[src/rtl/core_pkg.sv]
// Shared core definitions: multiply sequencer state encoding, operand width
// and the adder-control bundle that the op decoder produces.
package core_pkg;

  localparam int MUL_WIDTH = 16;

  typedef logic [1:0] mul_state_t;
  localparam logic [1:0] ST_IDLE = 2'd0;
  localparam logic [1:0] ST_RUN  = 2'd1;
  localparam logic [1:0] ST_DONE = 2'd2;

  typedef struct packed {
    logic [MUL_WIDTH-1:0] b;
    logic                 cin;
    logic                 is_sub;
  } add_op_t;

endpackage

[src/rtl/mul_op_sel.sv]
// Per-iteration operation decoder: chooses add M, subtract M (as ~M + 1)
// or no-op for radix-2 Booth (signed) or plain shift-add (unsigned).
module mul_op_sel
  import core_pkg::*;
#(
  parameter int WIDTH = MUL_WIDTH
) (
  input  logic             active,
  input  logic             signed_mode,
  input  logic             q0,
  input  logic             qm1,
  input  logic [WIDTH-1:0] m,
  output logic [WIDTH-1:0] add_b,
  output logic             add_cin,
  output logic             add_is_sub
);

  always_comb begin
    add_b      = '0;
    add_cin    = 1'b0;
    add_is_sub = 1'b0;
    if (active) begin
      if (signed_mode) begin
        case ({q0, qm1})
          2'b01: add_b = m;
          2'b10: begin
            add_b      = ~m;
            add_cin    = 1'b1;
            add_is_sub = 1'b1;
          end
          default: add_b = '0;
        endcase
      end else if (q0) begin
        add_b = m;
      end
    end
  end

endmodule

[src/rtl/mul_seq_ctrl.sv]
// Multi-cycle 16x16 multiply sequencer driving the shared external add/sub
// unit: 16 Booth or shift-add iterations with a Start/Busy/Done handshake.
module mul_seq_ctrl
  import core_pkg::*;
#(
  parameter int WIDTH = MUL_WIDTH,
  parameter int CNT_W = 4
) (
  input  logic               clk,
  input  logic               rst_n,
  input  logic               Start,
  input  logic               Signed,
  input  logic [WIDTH-1:0]   Mcand,
  input  logic [WIDTH-1:0]   Mplier,
  output logic [WIDTH-1:0]   AddA,
  output logic [WIDTH-1:0]   AddB,
  output logic               AddCin,
  output logic               AddIsSub,
  input  logic [WIDTH-1:0]   AddS,
  input  logic               AddCout,
  output logic               Busy,
  output logic               Done,
  output logic [2*WIDTH-1:0] Product
);

  mul_state_t       state_q, state_d;
  logic [WIDTH-1:0] acc_q, acc_d;
  logic [WIDTH-1:0] q_q, q_d;
  logic [WIDTH-1:0] m_q, m_d;
  logic             qm1_q, qm1_d;
  logic             signed_q, signed_d;
  logic [CNT_W-1:0] cnt_q, cnt_d;
  logic             run;
  logic             ext;

  assign run = (state_q == ST_RUN);

  mul_op_sel #(.WIDTH(WIDTH)) u_op_sel (
    .active      (run),
    .signed_mode (signed_q),
    .q0          (q_q[0]),
    .qm1         (qm1_q),
    .m           (m_q),
    .add_b       (AddB),
    .add_cin     (AddCin),
    .add_is_sub  (AddIsSub)
  );

  // Bit 16 of the sign-extended sum; the adder's own MSB is wrong on overflow.
  assign ext = signed_q ? (acc_q[WIDTH-1] ^ AddB[WIDTH-1] ^ AddCout) : AddCout;

  always_comb begin
    state_d  = state_q;
    acc_d    = acc_q;
    q_d      = q_q;
    m_d      = m_q;
    qm1_d    = qm1_q;
    signed_d = signed_q;
    cnt_d    = cnt_q;
    case (state_q)
      ST_IDLE, ST_DONE: begin
        if (Start) begin
          state_d  = ST_RUN;
          acc_d    = '0;
          q_d      = Mplier;
          m_d      = Mcand;
          qm1_d    = 1'b0;
          signed_d = Signed;
          cnt_d    = '0;
        end else begin
          state_d = ST_IDLE;
        end
      end
      ST_RUN: begin
        {acc_d, q_d, qm1_d} = {ext, AddS, q_q};
        cnt_d = cnt_q + CNT_W'(1);
        if (cnt_q == CNT_W'(WIDTH - 1)) begin
          state_d = ST_DONE;
        end
      end
      default: state_d = ST_IDLE;
    endcase
  end

  always_ff @(posedge clk or negedge rst_n) begin
    if (!rst_n) begin
      state_q  <= ST_IDLE;
      acc_q    <= '0;
      q_q      <= '0;
      m_q      <= '0;
      qm1_q    <= 1'b0;
      signed_q <= 1'b0;
      cnt_q    <= '0;
    end else begin
      state_q  <= state_d;
      acc_q    <= acc_d;
      q_q      <= q_d;
      m_q      <= m_d;
      qm1_q    <= qm1_d;
      signed_q <= signed_d;
      cnt_q    <= cnt_d;
    end
  end

  assign AddA    = acc_q;
  assign Busy    = run;
  assign Done    = (state_q == ST_DONE);
  assign Product = {acc_q, q_q};

endmodule

[config.mk]
export PLATFORM = ihp-sg13g2
export DESIGN_NAME = mul_seq_ctrl
export DESIGN_NICKNAME = d
export VERILOG_FILES = /design/src/rtl/core_pkg.sv /design/src/rtl/mul_op_sel.sv /design/src/rtl/mul_seq_ctrl.sv
export SDC_FILE = /design/constraint.sdc
export NUM_CORES = 1
export LEC_CHECK = 0
export BUFFER_PORTS_ARGS = -buffer_cell sg13g2_buf_2
export CORE_UTILIZATION = 50
export CTS_BUF_LIST = sg13g2_buf_8 sg13g2_buf_16
export DETAILED_ROUTE_END_ITERATION = 8
export PLACE_DENSITY = 0.88
export SLEW_MARGIN = 0
export SYNTH_ARGS = -nofsm -noshare
export SYNTH_HDL_FRONTEND = slang
export SYNTH_SLANG_ARGS = --single-unit
export TNS_END_PERCENT = 50
[constraint.sdc]
create_clock -name clk -period 1.3 [get_ports clk]
set_clock_uncertainty 0.1 [all_clocks]
set_input_delay 0.26 -clock clk [delete_from_list [all_inputs] [get_ports clk]]
set_output_delay 0.26 -clock clk [all_outputs]
set_load 0.02 [all_outputs]
[ihp-sg13g2_excerpts/config.mk]
# Some lines of ihp-sg13g2/config.mk
# A value set with ?= is a default, which the design's own settings replace.
export DONT_USE_CELLS += \
sg13g2_lgcp_1 \
sg13g2_sighold \
sg13g2_slgcp_1 \
sg13g2_dfrbp_2
export CORE_MARGIN ?= 17.5
export PLACE_DENSITY ?= 0.65
export MIN_ROUTING_LAYER    ?= Metal2
export MAX_ROUTING_LAYER    ?= Metal5
[ihp-sg13g2_excerpts/tech.lef]
# Some lines of ihp-sg13g2/lef/sg13g2_tech.lef
LAYER Metal1
  TYPE ROUTING ;
  DIRECTION HORIZONTAL ;
  PITCH 0.42 ;
  WIDTH 0.16 ;
END Metal1
LAYER Metal2
  TYPE ROUTING ;
  DIRECTION VERTICAL ;
  PITCH 0.48 ;
  WIDTH 0.20 ;
END Metal2
LAYER Metal3
  TYPE ROUTING ;
  DIRECTION HORIZONTAL ;
  PITCH 0.42 ;
  WIDTH 0.20 ;
END Metal3
LAYER Metal4
  TYPE ROUTING ;
  DIRECTION VERTICAL ;
  PITCH 0.48 ;
  WIDTH 0.20 ;
END Metal4
LAYER Metal5
  TYPE ROUTING ;
  DIRECTION HORIZONTAL ;
  PITCH 0.42 ;
  WIDTH 0.20 ;
END Metal5
# Some lines of ihp-sg13g2/lef/sg13g2_stdcell.lef
SITE CoreSite
  CLASS CORE ;
  SIZE 0.48 BY 3.78 ;
END CoreSite
[ihp-sg13g2_excerpts/setRC.tcl]
# Some lines of ihp-sg13g2/setRC.tcl
# Resistance in kohm and capacitance in pF, per um of wire. Final timing uses extracted values instead.
set_layer_rc -layer Metal2 -resistance 2.53519E-03 -capacitance 1.69121E-04
set_layer_rc -layer Metal3 -resistance 1.54329E-03 -capacitance 1.82832E-04
set_layer_rc -layer Metal4 -resistance 6.31424E-04 -capacitance 1.66454E-04
set_layer_rc -layer Metal5 -resistance 6.84051E-04 -capacitance 8.57431E-05
set_wire_rc -signal -resistance 2.07259E-03 -capacitance 1.73072E-04
set_wire_rc -clock -resistance 2.48603E-03 -capacitance 1.44812E-04
[ihp-sg13g2_excerpts/cells.lib]
/* An excerpt, not the whole library; the values are those that the flow read. It holds, for a
   selection of cell families, the type with the most total area after synthesis of the first run.
   Some cells of the worst setup path after layout of the first run are included. Delay tables are
   given for some arcs of that path. Where several tables fit an arc's edges, the slowest sets its
   delay; tables that set no delay on this path are left out. Other cells, attributes and tables are
   omitted. */
/* ihp-sg13g2/lib/sg13g2_stdcell_typ_1p20V_25C.lib */
library (sg13g2_stdcell_typ_1p20V_25C) {
  delay_model : table_lookup;
  capacitive_load_unit (1,pf);
  leakage_power_unit : "1pW";
  time_unit : "1ns";
  voltage_unit : "1V";
  nom_temperature : 25;
  nom_voltage : 1.2;
  operating_conditions (sg13g2_stdcell_typ_1p20V_25C) {
    process : 1;
    temperature : 25;
    voltage : 1.2;
  }
  lu_table_template (TIMING_DELAY_7x7ds1) {
    variable_1 : input_net_transition;
    variable_2 : total_output_net_capacitance;
  }
  cell (sg13g2_a22oi_1) {
    area : 10.8486;
    cell_leakage_power : 138.865;
    pin (Y) {
      direction : "output";
      function : "!((A1*A2)+(B1*B2))";
      max_capacitance : 0.3;
    }
    pin (A1) {
      direction : "input";
      capacitance : 0.00310361;
    }
    pin (A2) {
      direction : "input";
      capacitance : 0.00309569;
    }
    pin (B1) {
      direction : "input";
      capacitance : 0.00303787;
    }
    pin (B2) {
      direction : "input";
      capacitance : 0.00301539;
    }
  }
  cell (sg13g2_dfrbpq_1) {
    area : 48.9888;
    cell_leakage_power : 510.516;
    pin (Q) {
      direction : "output";
      function : "IQ";
      max_capacitance : 0.3;
    }
    pin (CLK) {
      direction : "input";
      capacitance : 0.00276968;
    }
    pin (D) {
      direction : "input";
      capacitance : 0.00141962;
    }
    pin (RESET_B) {
      direction : "input";
      capacitance : 0.00508666;
    }
    ff (IQ,IQN) {
      clear : "RESET_B'";
      clocked_on : "CLK";
      next_state : "D";
    }
  }
  cell (sg13g2_dfrbpq_2) {
    area : 50.8032;
    pin (Q) {
      direction : "output";
      function : "IQ";
      max_capacitance : 0.6;
      timing () {
        related_pin : "CLK";
        timing_sense : non_unate;
        timing_type : rising_edge;
        cell_rise (TIMING_DELAY_7x7ds1) {
          index_1 ("0.0186, 0.0966, 0.174, 0.3294, 0.6408, 1.263, 2.5074");
          index_2 ("0.001, 0.0468, 0.078, 0.1296, 0.216, 0.36, 0.6");
          values ( \
            "0.167479, 0.239245, 0.282804, 0.354412, 0.474129, 0.673521, 1.006", \
            "0.205028, 0.276785, 0.320311, 0.392013, 0.511729, 0.711206, 1.04357", \
            "0.230715, 0.302456, 0.345941, 0.417511, 0.537241, 0.736556, 1.0695", \
            "0.269105, 0.340814, 0.384362, 0.455974, 0.575667, 0.774967, 1.10725", \
            "0.3243, 0.396061, 0.439583, 0.511148, 0.630938, 0.830225, 1.16242", \
            "0.400433, 0.47233, 0.515871, 0.587529, 0.707205, 0.906748, 1.23883", \
            "0.502744, 0.575123, 0.618683, 0.690349, 0.810033, 1.00941, 1.34157" \
          );
        }
      }
    }
    pin (CLK) {
      direction : "input";
      capacitance : 0.00277906;
    }
    pin (D) {
      direction : "input";
      capacitance : 0.00142328;
    }
    pin (RESET_B) {
      direction : "input";
      capacitance : 0.00513072;
    }
    ff (IQ,IQN) {
      clear : "RESET_B'";
      clocked_on : "CLK";
      next_state : "D";
    }
  }
  cell (sg13g2_o21ai_1) {
    area : 9.072;
    cell_leakage_power : 126.64;
    pin (Y) {
      direction : "output";
      function : "!((A1+A2)*B1)";
      max_capacitance : 0.3;
      timing () {
        related_pin : "B1";
        timing_sense : negative_unate;
        timing_type : combinational;
        when : "(!A1 * A2)";
        cell_rise (TIMING_DELAY_7x7ds1) {
          index_1 ("0.0186, 0.0966, 0.174, 0.3294, 0.6408, 1.263, 2.5074");
          index_2 ("0.001, 0.0234, 0.039, 0.0648, 0.108, 0.18, 0.3");
          values ( \
            "0.0262113, 0.103863, 0.156151, 0.242507, 0.386914, 0.627693, 1.0289", \
            "0.049992, 0.147256, 0.200681, 0.287231, 0.43188, 0.672791, 1.0747", \
            "0.0625123, 0.18345, 0.241251, 0.329751, 0.474512, 0.715363, 1.11694", \
            "0.0802571, 0.241576, 0.311932, 0.411152, 0.56194, 0.803997, 1.20556", \
            "0.103777, 0.328262, 0.421662, 0.547293, 0.722422, 0.979961, 1.38616", \
            "0.13537, 0.446501, 0.576663, 0.744918, 0.972709, 1.28196, 1.72688", \
            "0.176977, 0.604649, 0.788552, 1.02673, 1.33513, 1.7471, 2.29607" \
          );
        }
      }
    }
    pin (A1) {
      direction : "input";
      capacitance : 0.00337155;
    }
    pin (A2) {
      direction : "input";
      capacitance : 0.0033406;
    }
    pin (B1) {
      direction : "input";
      capacitance : 0.00320963;
    }
  }
}
== After elaboration in Yosys (flattened, before gate mapping) ==
Cells that the tools add are included.

* Register bits: 56
* Latch bits: 0
* Bits in writable memories: 0
* Bits in read-only memories: 0
* Input bits: 53
* Output and inout port bits: 68
* Word-level logic and storage cells: 42
* Memories kept: 0

* Add/subtract/negate cells: 1
* $mul: 0
* Div/mod/pow operators: 0
* Magnitude comparators: 0
* Equality and inequality tests: 7
* Shift operators: 0
* Muxes and demuxes: 19
* Bitwise gates (word level): 3
* Reduce and logical (&&, ||, !) cells: 5

{| class="wikitable"
|+ Operators by type and width
! operator !! count
|-
| 16-bit one-hot mux with 2 select lines || 3
|-
| 16-bit 2-to-1 mux || 5
|-
| 16-bit inverter || 1
|-
| 4-bit one-hot mux with 2 select lines || 1
|-
| 1-bit 2-to-1 mux || 6
|-
| 4-bit by 1-bit adder with 4-bit output (second input constant) || 1
|-
| 2-bit by 1-bit equality test with 1-bit output (second input constant) || 2
|-
| 2-bit equality test (second input constant) || 2
|-
| 4-bit equality test (second input constant) || 1
|-
| 4-bit 2-to-1 mux || 1
|-
| 2-bit one-hot mux with 2 select lines || 1
|-
| 2-bit AND reduction || 2
|-
| 2-bit zero test || 1
|-
| 2-bit 2-to-1 mux || 1
|-
| 2-bit by 1-bit inequality test with 1-bit output (second input constant) || 1
|-
| 2-bit inequality test (second input constant) || 1
|-
| 1-bit one-hot mux with 2 select lines || 1
|-
| 2-bit nonzero test || 1
|-
| 2-bit OR reduction || 1
|-
| 1-bit bitwise XOR || 2
|}

== Depth between registers and ports, before layout ==
Gate-level depths: netlist of the first run.

* Depth in word-level cells: 8
* Depth in mapped cells: 6
* Depth with buffers taken out: 5

== Hierarchy ==
Synthesis of the first run repeated with hierarchy kept, for this count alone.

* Cells, all modules: 312
* Area total of the unflattened synthesis: 5316.8 um^2

{| class="wikitable"
|+ By module, submodules not included
! module !! instances !! cells each !! area each (um^2) !! seq. area each (um^2)
|-
| mul_seq_ctrl || 1 || 221 || 4455.6 || 2743.4
|-
| mul_op_sel || 1 || 91 || 861.2 || 0.0
|}

== Worst setup path before layout of the first run ==
Ideal clock, no wire load.

* Path type: flip-flop to output port
* Start point: reg signed_q
* End point: out AddIsSub
* Data arrival time: 0.886 ns
* Path slack: 0.054 ns
* Cell stages (with the launch flop): 6
* Path buffers: 3
* Cells stage by stage: dfrbpq_1 buf_2 buf_2 nand2_1 nor3_1 buf_1

* Word-level cells in the longest chain between the ends: 2

{| class="wikitable"
|+ Ends and longest elaborated chain
! what !! line !! RTL
|-
| start: declaration || mul_seq_ctrl.sv:31 || <nowiki>logic signed_q, signed_d;</nowiki>
|-
| start signal: assignment || mul_seq_ctrl.sv:100 || <nowiki>signed_q <= signed_d;</nowiki>
|-
| 1-bit 2-to-1 mux (2 in a row) || -- ||
|-
| end: declaration || mul_seq_ctrl.sv:18 || <nowiki>output logic AddIsSub,</nowiki>
|}

Every way passes these cells.

== Final worst setup path of the first run ==
* Start point: reg qm1_q
* End point: out AddB[2]

* Word-level cells in the longest chain between the ends: 4
* Elaborated cells on any way between the ends: 5
* Classes of those cells: 2 x eq/ne; 3 x mux

{| class="wikitable"
|+ Ends and longest elaborated chain
! what !! line !! RTL
|-
| start: declaration || mul_seq_ctrl.sv:30 || <nowiki>logic qm1_q, qm1_d;</nowiki>
|-
| start signal: assignment || mul_seq_ctrl.sv:99 || <nowiki>qm1_q <= qm1_d;</nowiki>
|-
| 2-bit equality test or 2-bit by 1-bit equality test with 1-bit output (tied branches) || mul_op_sel.sv:24 || <nowiki>case ({q0, qm1})</nowiki>
|-
| 16-bit one-hot mux with 2 select lines * || mul_op_sel.sv:24 ||
|-
| 16-bit 2-to-1 mux * || mul_op_sel.sv:23 || <nowiki>if (signed_mode) begin</nowiki>
|-
| 16-bit 2-to-1 mux * || mul_op_sel.sv:22 || <nowiki>if (active) begin</nowiki>
|-
| end: declaration || mul_seq_ctrl.sv:16 || <nowiki>output logic [WIDTH-1:0] AddB,</nowiki>
|}

Every way passes the cells marked *; elsewhere a longest branch is shown, timed or not.

== The excerpt's cells in the synthesized netlist of the first run ==
{| class="wikitable"
|+ Cells by type
! cell type !! count !! area of all instances (um^2)
|-
| dfrbpq_1 || 56 || 2743.4
|-
| a22oi_1 || 33 || 358.0
|-
| o21ai_1 || 38 || 344.7
|-
| other types (23) || 199 || 1932.3
|-
| total || 326 || 5378.4
|}

== Worst setup path after layout of the first run, arc by arc ==
Extracted parasitics: loads include the wires, and delays are computed at the effective capacitance, not at the whole load.

* Path type: flip-flop to output port
* Launch clock arrival: 0.1727 ns

{| class="wikitable"
|+ Arc by arc
! cell type !! timing arc !! edge in and out !! input wire delay (ns) !! input slew (ns) !! fanout !! load (pF) !! cell delay (ns)
|-
| dfrbpq_2 || CLK->Q || rise->rise || 0.0000 || 0.0321 || 5 || 0.0258 || 0.2126
|-
| buf_2 || A->X || rise->rise || 0.0003 || 0.0638 || 8 || 0.0391 || 0.1361
|-
| nand3b_1 || C->Y || rise->fall || 0.0009 || 0.0890 || 1 || 0.0106 || 0.1431
|-
| o21ai_1 || B1->Y || fall->rise || 0.0002 || 0.1138 || 1 || 0.0066 || 0.0785
|-
| a22oi_1 || B1->Y || rise->fall || 0.0001 || 0.1029 || 1 || 0.0042 || 0.0817
|-
| nor2_1 || B->Y || fall->rise || 0.0000 || 0.0608 || 1 || 0.0071 || 0.0856
|-
| buf_2 || A->X || rise->rise || 0.0001 || 0.0820 || 1 || 0.0234 || 0.1209
|}

* Data arrival time: 1.0333 ns
* Data required time: 0.9400 ns
* Path slack: -0.0933 ns

==> results of run 1 <==
[area by class of cell]
type	count	area share, %
multi-input cells	208	30.71
inverters	18	1.499
clock buffers	9	3.077
flip-flops and latches	56	39.81
repair buffers	177	24.90
[final timing paths]
| path | to | slack [ps] | cells after the start |
|---|---|---|---|
| min in group asynchronous | AddA[1] | 220 | 1 |
| min | q_q[15] | 150 | 3 |
| max in group asynchronous | m_q[8] | 500 | 3 |
| max | AddB[2] | -90 | 6 |
| min reg2reg | q_q[14] | 190 | 2 |
| max reg2reg | AddA[3] | 130 | 7 |
[registers in the layout, summed over array words and instances (netlist names)]
name / cells
AddA: 16
m_q: 16
q_q: 16
cnt_q: 4
state_q: 2
qm1_q: 1
signed_q: 1
[cell usage after synthesis]
master / count / share of area (%)
inv_1: 17 / 1.7
nand2b_1: 16 / 2.7
nand2_1: 22 / 3.0
xor2_1: 1 / 0.27
buf_2: 17 / 2.9
nand3b_1: 15 / 3.5
buf_8: 3 / 1.3
dfrbpq_1: 56 / 51
buf_4: 4 / 1.1
inv_4: 1 / 0.20
a21oi_1: 18 / 3.0
a21o_1: 2 / 0.47
xnor2_1: 1 / 0.27
and2_1: 1 / 0.17
nand3_1: 2 / 0.34
nand2b_2: 1 / 0.27
mux2_1: 16 / 5.4
nor3_1: 2 / 0.34
a22oi_1: 33 / 6.7
nor2b_1: 19 / 3.2
nor2_1: 18 / 2.4
o21ai_1: 38 / 6.4
nand4_1: 1 / 0.20
nor2b_2: 1 / 0.24
buf_1: 20 / 2.7
nor2_2: 1 / 0.20
[logic make-up after synthesis]
group	after synthesis
flops	56
mux	16
xor+xnor	2
buf+inv	62
compound gates	91
simple gates	99
[where the power goes]
| part | switching [W] | internal (W) | total [W] |
|---|---|---|---|
| registers | 0.000455 | 0.00340 | 0.00386 |
| clock network | 0.000382 | 0.000509 | 0.000892 |
| logic | 0.00170 | 0.00154 | 0.00323 |
[stage by stage]
step / util [%] / TNS (ps) / setup WS [ps]
detailed placement: 61.81 / 0 / 45.64
CTS: 65.08 / -692.2 / -68.73
global placement: 61.81 / 0 / 83.90
finish: 65.51 / -810.3 / -93.30
floorplan: - / 0 / 53.52
global route: 65.51 / -2152 / -164.8
[worst max-delay path, cell delays in order (launching register included)]
cell	delay [ps]
dfrbpq_2	210
buf_2	140
nand3b_1	140
o21ai_1	80
a22oi_1	80
nor2_1	90
buf_2	120
[metal layers]
layer	track usage (%)	wire, µm	part of all wire, %
Metal3	12.54	5059	44
Metal2	20.47	6286	54
Metal4	0	212	1.8
Metal5	0	0	0
[what timing repair did]
action | in CTS | in global routing
hold endpoints to repair | 0 | 0
endpoints found under the setup margin | 18 | 18
setup buffers | 6 | 0
resized for setup | 14 | 6
pin swaps | 9 | 6
==> summary.txt, run 1 <==
Die
  • Die Width: 138.7 µm
  • Tapcell Cnt: 0
  • Cell Rows: 27
  • Die ar.: 19240 µm²
  • Die Y-Extent: 138.7 µm
  • Initial Utilization: 51.08%
  • Core area: 10530 µm²
  • Ports: 121

Timing
  • Worst Tran Pin Value: 173.1 ps
  • Final setup fails: 16
  • Slew Limit Fails: 0
  • Tmin final: 1393 ps
  • Hold Slack: 149.5 ps
  • Fin. Hold Viols: 0
  • Maximum clock frequency: 717.7 MHz
  • Worst Slack Setup Final: -93.30 ps
  • Max-fanout violation count: 0
  • Slew margin rel.: 93.10%
  • RSZ-0062 raised after global routing: true
  • Post-route clock period utilization: 107.2%

Global route
  • Initial antenna violation count: 0
  • GRT Total Usage: 8.002%
  • Vias in the first global route: 2688
  • Grt ovf: 0
  • First-pass GRT wire length: 17470 µm
  • Largest net degree at the start of global routing: 9

Synth
  • Cell area after synthesis: 5380 µm²
  • Post-synthesis compound-gate area fraction: 16.57%
  • Mapped Nets: 379
  • Seq cells post-synth: 56
  • Synth Warn #: 1
  • Mux contribution to synthesized area: 5.398%
  • Simple-gate area share of the yosys netlist: 16.60%
  • Synth Instances: 326
  • Xor-xnor portion of the synthesized cell area: 0.5398%
  • Sequential fraction of the synthesis area: 51.01%
  • Main combinational cell family by area after synthesis: simple AND/OR/NAND/NOR gates
  • Mean area per synthesized cell: 16.50 µm²
  • Number of distinct library cells after synthesis: 26

Clock tree
  • Number of clock sinks: 56
  • # hold bufs at CTS: 0
  • Worst-Skew Late Latency: 170 ps
  • Inserted Clock Buffers: 9
  • H-tree depth: 3
  • Clk buf depth: 2
  • CTS tree: built
  • Clock transition at path regs: 30 ps
  • Root Buffer: buf_8

Drt
  • DRT Wirelength: 11560 µm
  • Detailed Route Iter0 Violations: 151
  • Via count: 2627
  • Post-route ant nets: 0
  • First-pass detailed-route iteration total: 4
  • Wirelength per Cell: 24.70 µm
  • Via density per instance: 5.613
  • DRC: 0

Finish
  • Commonest non-fill, non-tap cell in the layout: buf_2
  • Ant. Diodes: 0
  • Multi-input gate area: 2119 µm²
  • Layout Nets: 523
  • Post-route insts no fill: 468
  • Share of cells above drive strength 1: 35.04%
  • Synth-to-layout area growth: 28.26%
  • Commonest cells after routing, fill and taps aside: buf_2, dfrbpq_1, o21ai_1
  • Fillers: 535
  • Post-route cell area: 6900 µm²
  • FF+latch area: 2747 µm²

Setup path
  • Worst EP arrival: 1030 ps
  • Reg-to-Reg Start: state_q[1]
  • Crit path kind: flop to output port
  • CP max FO: 8
  • WP data required: 940 ps
  • Crit. End Element: output port
  • Crit path from: qm1_q
  • Crit start category: flop

Hold path
  • Hold_sp: AddS[0]
  • Worst hold-check path type: primary input to flop

Place
  • Placed cell count: 453
  • Hpwl dp: 9293 µm
  • Gp weighted congestion: 0.5678
  • Count of port buffers added during placement: 120
  • Area after DPL: 6510 µm²

Power and ir drop
  • Pleak: 275.3 nW
  • P per Cell Area: 1157 nW/µm²
  • Pwr Total: 0.007984 W
  • Max IR drop VDD: 29.07 mV

Run status
  • Violated checks: negative setup slack
  • Outcome: finished with violations

Job
  • Number of max-cap violations: 0
Power figures use the tool's default switching activity.
==> inputs of run 2 (changes only) <==
--- a/config.mk
+++ b/config.mk
@@ -6,10 +6,10 @@
 export NUM_CORES = 1
 export LEC_CHECK = 0
 export BUFFER_PORTS_ARGS = -buffer_cell sg13g2_buf_2
-export CORE_UTILIZATION = 50
+export CORE_UTILIZATION = 38
 export CTS_BUF_LIST = sg13g2_buf_8 sg13g2_buf_16
 export DETAILED_ROUTE_END_ITERATION = 8
-export PLACE_DENSITY = 0.88
+export PLACE_DENSITY = 0.71
 export SLEW_MARGIN = 0
 export SYNTH_ARGS = -nofsm -noshare
 export SYNTH_HDL_FRONTEND = slang
==> run 2 against run 1 <==
The run still ends with negative setup slack unresolved. Critical path depth rose by 1. Utilization is 15 points lower. Design area grew 1.3%. Sequential share of layout area down 0.53 points. Critical path type unchanged. Die area rose by 23%. Highest routed layer unchanged. First-iteration DRC count decreased by 39%. Non-clock buffer count up 2. Hold slack got worse by 4.3 ps. Register-to-register slack improved by 60 ps.
==> summary.txt, run 2 (synthesized netlist as in run 1, its figures left out) <==
Drt
  • Via count: 2588 (-1.5%)
  • Wirelength per Cell: 24.62 µm (-0.32%)
  • Detailed Route Iter0 Violations: 92 (-39%)
  • DRC: 0 (unchanged)
  • First-pass detailed-route iteration total: 4 (unchanged)
  • DRT Wirelength: 11570 µm (+0.10%)
  • Via density per instance: 5.506 (-1.9%)
  • Post-route ant nets: 0 (unchanged)

Global route
  • Grt ovf: 0 (unchanged)
  • Largest net degree at the start of global routing: 9 (unchanged)
  • GRT Total Usage: 6.561% (-1.4 points)
  • Initial antenna violation count: 0 (unchanged)
  • Vias in the first global route: 2728 (+1.5%)
  • First-pass GRT wire length: 17890 µm (+2.4%)

Timing
  • RSZ-0062 raised after global routing: true
  • Max-fanout violation count: 0 (unchanged)
  • Slew Limit Fails: 0 (unchanged)
  • Setup_tns: -507.7 ps (+302.6 ps)
  • Worst Slack Setup Final: -64.07 ps (+29.24 ps)
  • Worst Tran Pin Value: 215.6 ps (+42.56 ps)
  • Slew margin rel.: 91.40% (-1.7 points)
  • Tmin final: 1364 ps (-29.24 ps)
  • Fin. Hold Viols: 0 (unchanged)
  • Post-route clock period utilization: 104.9% (-2.2 points)
  • Maximum clock frequency: 733.1 MHz (+2.1%)
  • Final setup fails: 14 (-2)

Setup path
  • WP buf/inv: 3 (+1)
  • Worst-path cell chain: buf_8 > buf_8 > nand3b_1 > o21ai_1 > a22oi_1 > nor2_1 > buf_2
  • WP data required: 940 ps (about the same)
  • Crit path top cell by count: buf_8
  • Worst EP arrival: 1000 ps (-30 ps)
  • Crit path largest cell delay: 210 ps (about the same)
  • Crit. End Element: output port
  • Crit path kind: flop to output port
  • Crit start category: flop
  • Delay-heaviest family, CP: buffers and inverters
  • Critical path's slowest cell: dfrbpq_2
  • CP max FO: 6 (-2)

Clock tree
  • Root Buffer: buf_8
  • Worst-Skew Late Latency: 170 ps (about the same)
  • Inserted Clock Buffers: 9 (unchanged)
  • Number of clock sinks: 56 (unchanged)
  • Clk buf depth: 2 (unchanged)
  • Clock transition at path regs: 30 ps (about the same)
  • H-tree depth: 3 (unchanged)
  • CTS tree: built

Place
  • Place WS: 63.77 ps (+18.13 ps)
  • Count of port buffers added during placement: 120 (unchanged)
  • Hpwl dp: 9421 µm (+1.4%)
  • Area after DPL: 6581 µm² (+1.1%)
  • Gp weighted congestion: 0.5323 (-6.3%)

Power and ir drop
  • Clock Power Share: 11.2% (about the same)
  • Logic pwr share: 40.9% (+0.4 points)
  • Int Pwr: 0.005504 W (+1.0%)
  • Max IR drop VDD: 16.08 mV (-45%)
  • Pleak: 475.0 nW (+73%)
  • Switching pwr: 0.002531 W (-0.14%)
  • Switching Fraction: 31.50% (-0.25 points)
  • P per Cell Area: 1149 nW/µm² (-0.68%)
  • Reg power frac: 47.9% (-0.4 points)

Die
  • Core area: 13890 µm² (+32%)
  • Tapcell Cnt: 0 (unchanged)
  • Ports: 121 (unchanged)
  • Die Width: 154.0 µm (+11%)
  • Cell Rows: 31 (+15%)
  • Die ar.: 23710 µm² (+23%)
  • Die Y-Extent: 154.0 µm (+11%)
  • Initial Utilization: 38.72% (-12 points)

Run status
  • Outcome: finished with violations
  • Violated checks: negative setup slack

Finish
  • Post-route cell area: 6993 µm² (+1.3%)
  • Multi-input gate area: 2105 µm² (-0.69%)
  • FF+latch area: 2747 µm² (unchanged)
  • Commonest cells after routing, fill and taps aside: buf_2, dfrbpq_1, o21ai_1
  • Ant. Diodes: 0 (unchanged)
  • Commonest non-fill, non-tap cell in the layout: buf_2
  • Fillers: 831 (+55%)
  • Synth-to-layout area growth: 29.98%
  • Layout Nets: 525 (+0.38%)
  • Share of cells above drive strength 1: 34.89% (-0.15 points)

Job
  • Number of max-cap violations: 0 (unchanged)

Hold path
  • Worst hold-check path type: primary input to flop
==> run 2: through the flow <==
stage          cells  utilization, %  hold WS (ps)  power (W)
2_1_floorplan    326               -         182.6   0.005833
3_3_place_gp     459           47.37         184.2   0.006850
3_5_place_dp     459           47.37         182.8   0.006930
4_1_cts          468           49.84         136.5   0.007995
5_1_grt          470           50.33         140.2   0.008494
6_report         470           50.33         145.2   0.008035
==> run 2: final timing paths <==
path,cells after the start,endpoint,start,slack (ps)
setup / recovery,7,AddB[7],q_q[0],-60
hold / removal,3,signed_q,Signed,150
setup reg to reg,6,AddA[8],state_q[1],190
hold reg to reg,2,q_q[5],q_q[6],190
max in group asynchronous,3,AddA[4],rst_n,500
min in group asynchronous,2,AddA[0],rst_n,310
==> run 2: worst register-to-register path, stage delays in order (launching register included) <==
cell and delay (ps):
dfrbpq_1 180, nand2b_2 130, inv_4 60, nor2_2 180, buf_1 210, a22oi_1 90
inv_1 40
==> run 2: routing by layer <==
| layer | vias up | track usage (%) | routed length, µm |
|---|---|---|---|
| Metal5 | - | 0 | 0 |
| Metal4 | 0 | 0 | 57 |
| Metal3 | 16 | 10.75 | 5198 |
| Metal2 | 1138 | 16.11 | 6314 |
| Metal1 | 1434 | - | - |
==> run 2: layout make-up <==
class	instances	area share (%)
inverter	18	1.479
timing repair buffer	179	26.10
multi-input combinational	208	30.10
sequential	56	39.28
clock buffer	9	3.036
==> run 2: power groups by stage <==
stage | sequential [W] | clock [W] | combinational (W)
6_report | 0.00385 | 0.000899 | 0.00328
5_1_grt | 0.00395 | 0.000985 | 0.00356
4_1_cts | 0.00385 | 0.000919 | 0.00322
3_5_place_dp | 0.00386 | 0 | 0.00307
3_3_place_gp | 0.00383 | 0 | 0.00302
2_1_floorplan | 0.00395 | 0 | 0.00188
==> run 2: repair_timing <==
action,in CTS,in global routing
setup buffers,0,2
hold buffers,0,0
pin swaps,15,10
setup endpoints to repair,18,18
resized for setup,20,6
==> inputs of run 3 (changes only) <==
--- a/config.mk
+++ b/config.mk
@@ -6,10 +6,11 @@
 export NUM_CORES = 1
 export LEC_CHECK = 0
 export BUFFER_PORTS_ARGS = -buffer_cell sg13g2_buf_2
+export CAP_MARGIN = 10
 export CORE_UTILIZATION = 38
 export CTS_BUF_LIST = sg13g2_buf_8 sg13g2_buf_16
 export DETAILED_ROUTE_END_ITERATION = 8
-export PLACE_DENSITY = 0.71
+export PLACE_DENSITY_LB_ADDON = 0.08
 export SLEW_MARGIN = 0
 export SYNTH_ARGS = -nofsm -noshare
 export SYNTH_HDL_FRONTEND = slang
==> run 3 against run 2 <==
The flow still finishes with violations (negative setup slack). Maximum frequency increased by 1.8%. Clock power increased by 2.9%. Combinational power increased by 3%. Die area unchanged. Global-route usage increased by 0.32 points. Count of clock-buffer cells in the layout unchanged. Register-to-register slack got worse by 180 ps. Critical path type unchanged. Critical endpoint is now AddB[5]. Largest cell class unchanged.
==> summary.txt, run 3 (synthesized netlist as in run 1, its figures left out) <==
Drt
  • Via count: 2705 (+4.5%)
  • First-pass detailed-route iteration total: 5 (+1)
  • Via density per instance: 5.647 (+2.6%)
  • DRC: 0 (unchanged)
  • Post-route ant nets: 0 (unchanged)
  • DRT Wirelength: 11910 µm (+2.9%)
  • Wirelength per Cell: 24.86 µm (+0.99%)
  • Detailed Route Iter0 Violations: 99 (+7.6%)

Finish
  • Commonest cells after routing, fill and taps aside: buf_2, dfrbpq_1, o21ai_1
  • Synth-to-layout area growth: 32.14%
  • Ant. Diodes: 0 (unchanged)
  • Share of cells above drive strength 1: 35.70% (+0.81 points)
  • Fillers: 827 (-0.48%)
  • Layout Nets: 534 (+1.7%)
  • Post-route insts no fill: 479 (+1.9%)
  • Commonest non-fill, non-tap cell in the layout: buf_2

Die
  • Initial Utilization: 38.72% (unchanged)
  • Ports: 121 (unchanged)
  • Die Y-Extent: 154.0 µm (unchanged)
  • Tapcell Cnt: 0 (unchanged)
  • Die Width: 154.0 µm (unchanged)
  • Die ar.: 23710 µm² (unchanged)
  • Cell Rows: 31 (unchanged)
  • Core area: 13890 µm² (unchanged)

Timing
  • Final setup fails: 15 (+1)
  • Maximum clock frequency: 746.3 MHz (+1.8%)
  • Post-route clock period utilization: 103.1% (-1.9 points)
  • Max-fanout violation count: 0 (unchanged)
  • Hold Slack: 148.3 ps (+3.105 ps)
  • Setup_tns: -294.2 ps (+213.5 ps)
  • RSZ-0062 raised after global routing: true
  • Worst Slack Setup Final: -40.00 ps (+24.07 ps)
  • Tmin final: 1340 ps (-24.07 ps)
  • Slew margin rel.: 90.73% (-0.67 points)
  • Slew Limit Fails: 0 (unchanged)
  • Worst Tran Pin Value: 232.5 ps (+16.85 ps)
  • Fin. Hold Viols: 0 (unchanged)

Global route
  • Initial antenna violation count: 0 (unchanged)
  • Largest net degree at the start of global routing: 9 (unchanged)
  • Vias in the first global route: 2921 (+7.1%)
  • Grt ovf: 0 (unchanged)
  • First-pass GRT wire length: 18680 µm (+4.4%)
  • GRT Total Usage: 6.884% (+0.32 points)

Power and ir drop
  • Switching Fraction: 31.37% (-0.13 points)
  • Max IR drop VDD: 9.762 mV (-39%)
  • Switching pwr: 0.002555 W (+0.94%)
  • Pleak: 470.0 nW (-1.1%)
  • Clock Power Share: 11.4% (+0.2 points)
  • Int Pwr: 0.005589 W (+1.5%)
  • Pwr Total: 0.008144 W (+1.4%)
  • P per Cell Area: 1146 nW/µm² (-0.30%)
  • Logic pwr share: 41.6% (+0.7 points)
  • Reg power frac: 47.1% (-0.8 points)

Clock tree
  • Clock transition at path regs: 30 ps (about the same)
  • Inserted Clock Buffers: 9 (unchanged)
  • Clk buf depth: 2 (unchanged)
  • Root Buffer: buf_8
  • CTS tree: built
  • Number of clock sinks: 56 (unchanged)
  • H-tree depth: 3 (unchanged)
  • Worst-Skew Late Latency: 180 ps (about the same)

Setup path
  • Worst-path cell chain: buf_8 > buf_8 > nand2b_1 > o21ai_1 > a22oi_1 > nor2_1 > buf_2
  • Critical path's slowest cell: dfrbpq_2
  • Delay-heaviest family, CP: buffers and inverters
  • CP max FO: 4 (-2)
  • Crit start category: flop
  • Crit path kind: flop to output port
  • Crit path top cell by count: buf_8
  • Worst EP arrival: 980 ps (-20 ps)
  • Crit. End Element: output port
  • Crit path largest cell delay: 210 ps (about the same)
  • WP buf/inv: 3 (unchanged)
  • WP data required: 940 ps (about the same)

Place
  • Hpwl dp: 9164 µm (-2.7%)
  • Placed cell count: 457 (-0.44%)
  • Count of port buffers added during placement: 120 (unchanged)
  • Place WS: 53.82 ps (-9.953 ps)
  • Gp weighted congestion: 0.5100 (-4.2%)

Job
  • Number of max-cap violations: 0 (unchanged)

Run status
  • Violated checks: negative setup slack
  • Outcome: finished with violations

Hold path
  • Worst hold-check path type: primary input to flop
## run 3: final timing paths
path                        start       end  slack [ps]  cells after the start
setup / recovery           q_q[0]   AddB[5]         -40                      7
hold / removal             Signed  signed_q         150                      3
setup reg to reg            qm1_q  AddA[15]          10                     11
hold reg to reg            q_q[9]    q_q[8]         190                      2
max in group asynchronous   rst_n   AddA[1]         490                      3
min in group asynchronous   rst_n  cnt_q[0]         260                      1
## run 3: layout make-up
cell class              count  area (µm²)  share of cell area [%]
flip-flops and latches     56        2749                   38.67
multi-input cells         208        2117                   29.79
repair buffers            188        1927                   27.11
clock buffers               9       212.3                   2.986
inverters                  18       103.4                   1.455
## run 3: per-stage QoR
stage | util, % | area [µm²]
global placement | 47.46 | 6594
finish | 51.17 | 7109
global route | 51.17 | 7109
CTS | 50.70 | 7044
detailed placement | 47.46 | 6594
floorplan | - | 5380
## run 3: what timing repair did
item | CTS | global route
resized for setup | 23 | 10
endpoints found under the setup margin | 18 | 27
gates cloned | 0 | 0
setup buffers | 12 | 2
hold buffers | 0 | 0
pin swaps | 16 | 15
## run 3: per-layer routing
metal / GRT usage, % / vias to the layer above / wire, µm
Metal1: - / 1452 / -
Metal2: 16.63 / 1228 / 6260
Metal3: 11.48 / 25 / 5485
Metal4: 0 / 0 / 162
Metal5: 0 / - / 0
## run 3: worst min-delay path: stages
cell,delay [ps]
buf_2,60
nand2_1,30
o21ai_1,40
## run 3: power groups by stage
stage	Sequential [W]	Clock, W	Combinational (W)
after CTS	0.00385	0.000954	0.00334
after global routing	0.00393	0.00102	0.00370
after floorplan	0.00395	0	0.00188
after global placement	0.00383	0	0.00307
after detailed placement	0.00385	0	0.00309
final	0.00383	0.000925	0.00338
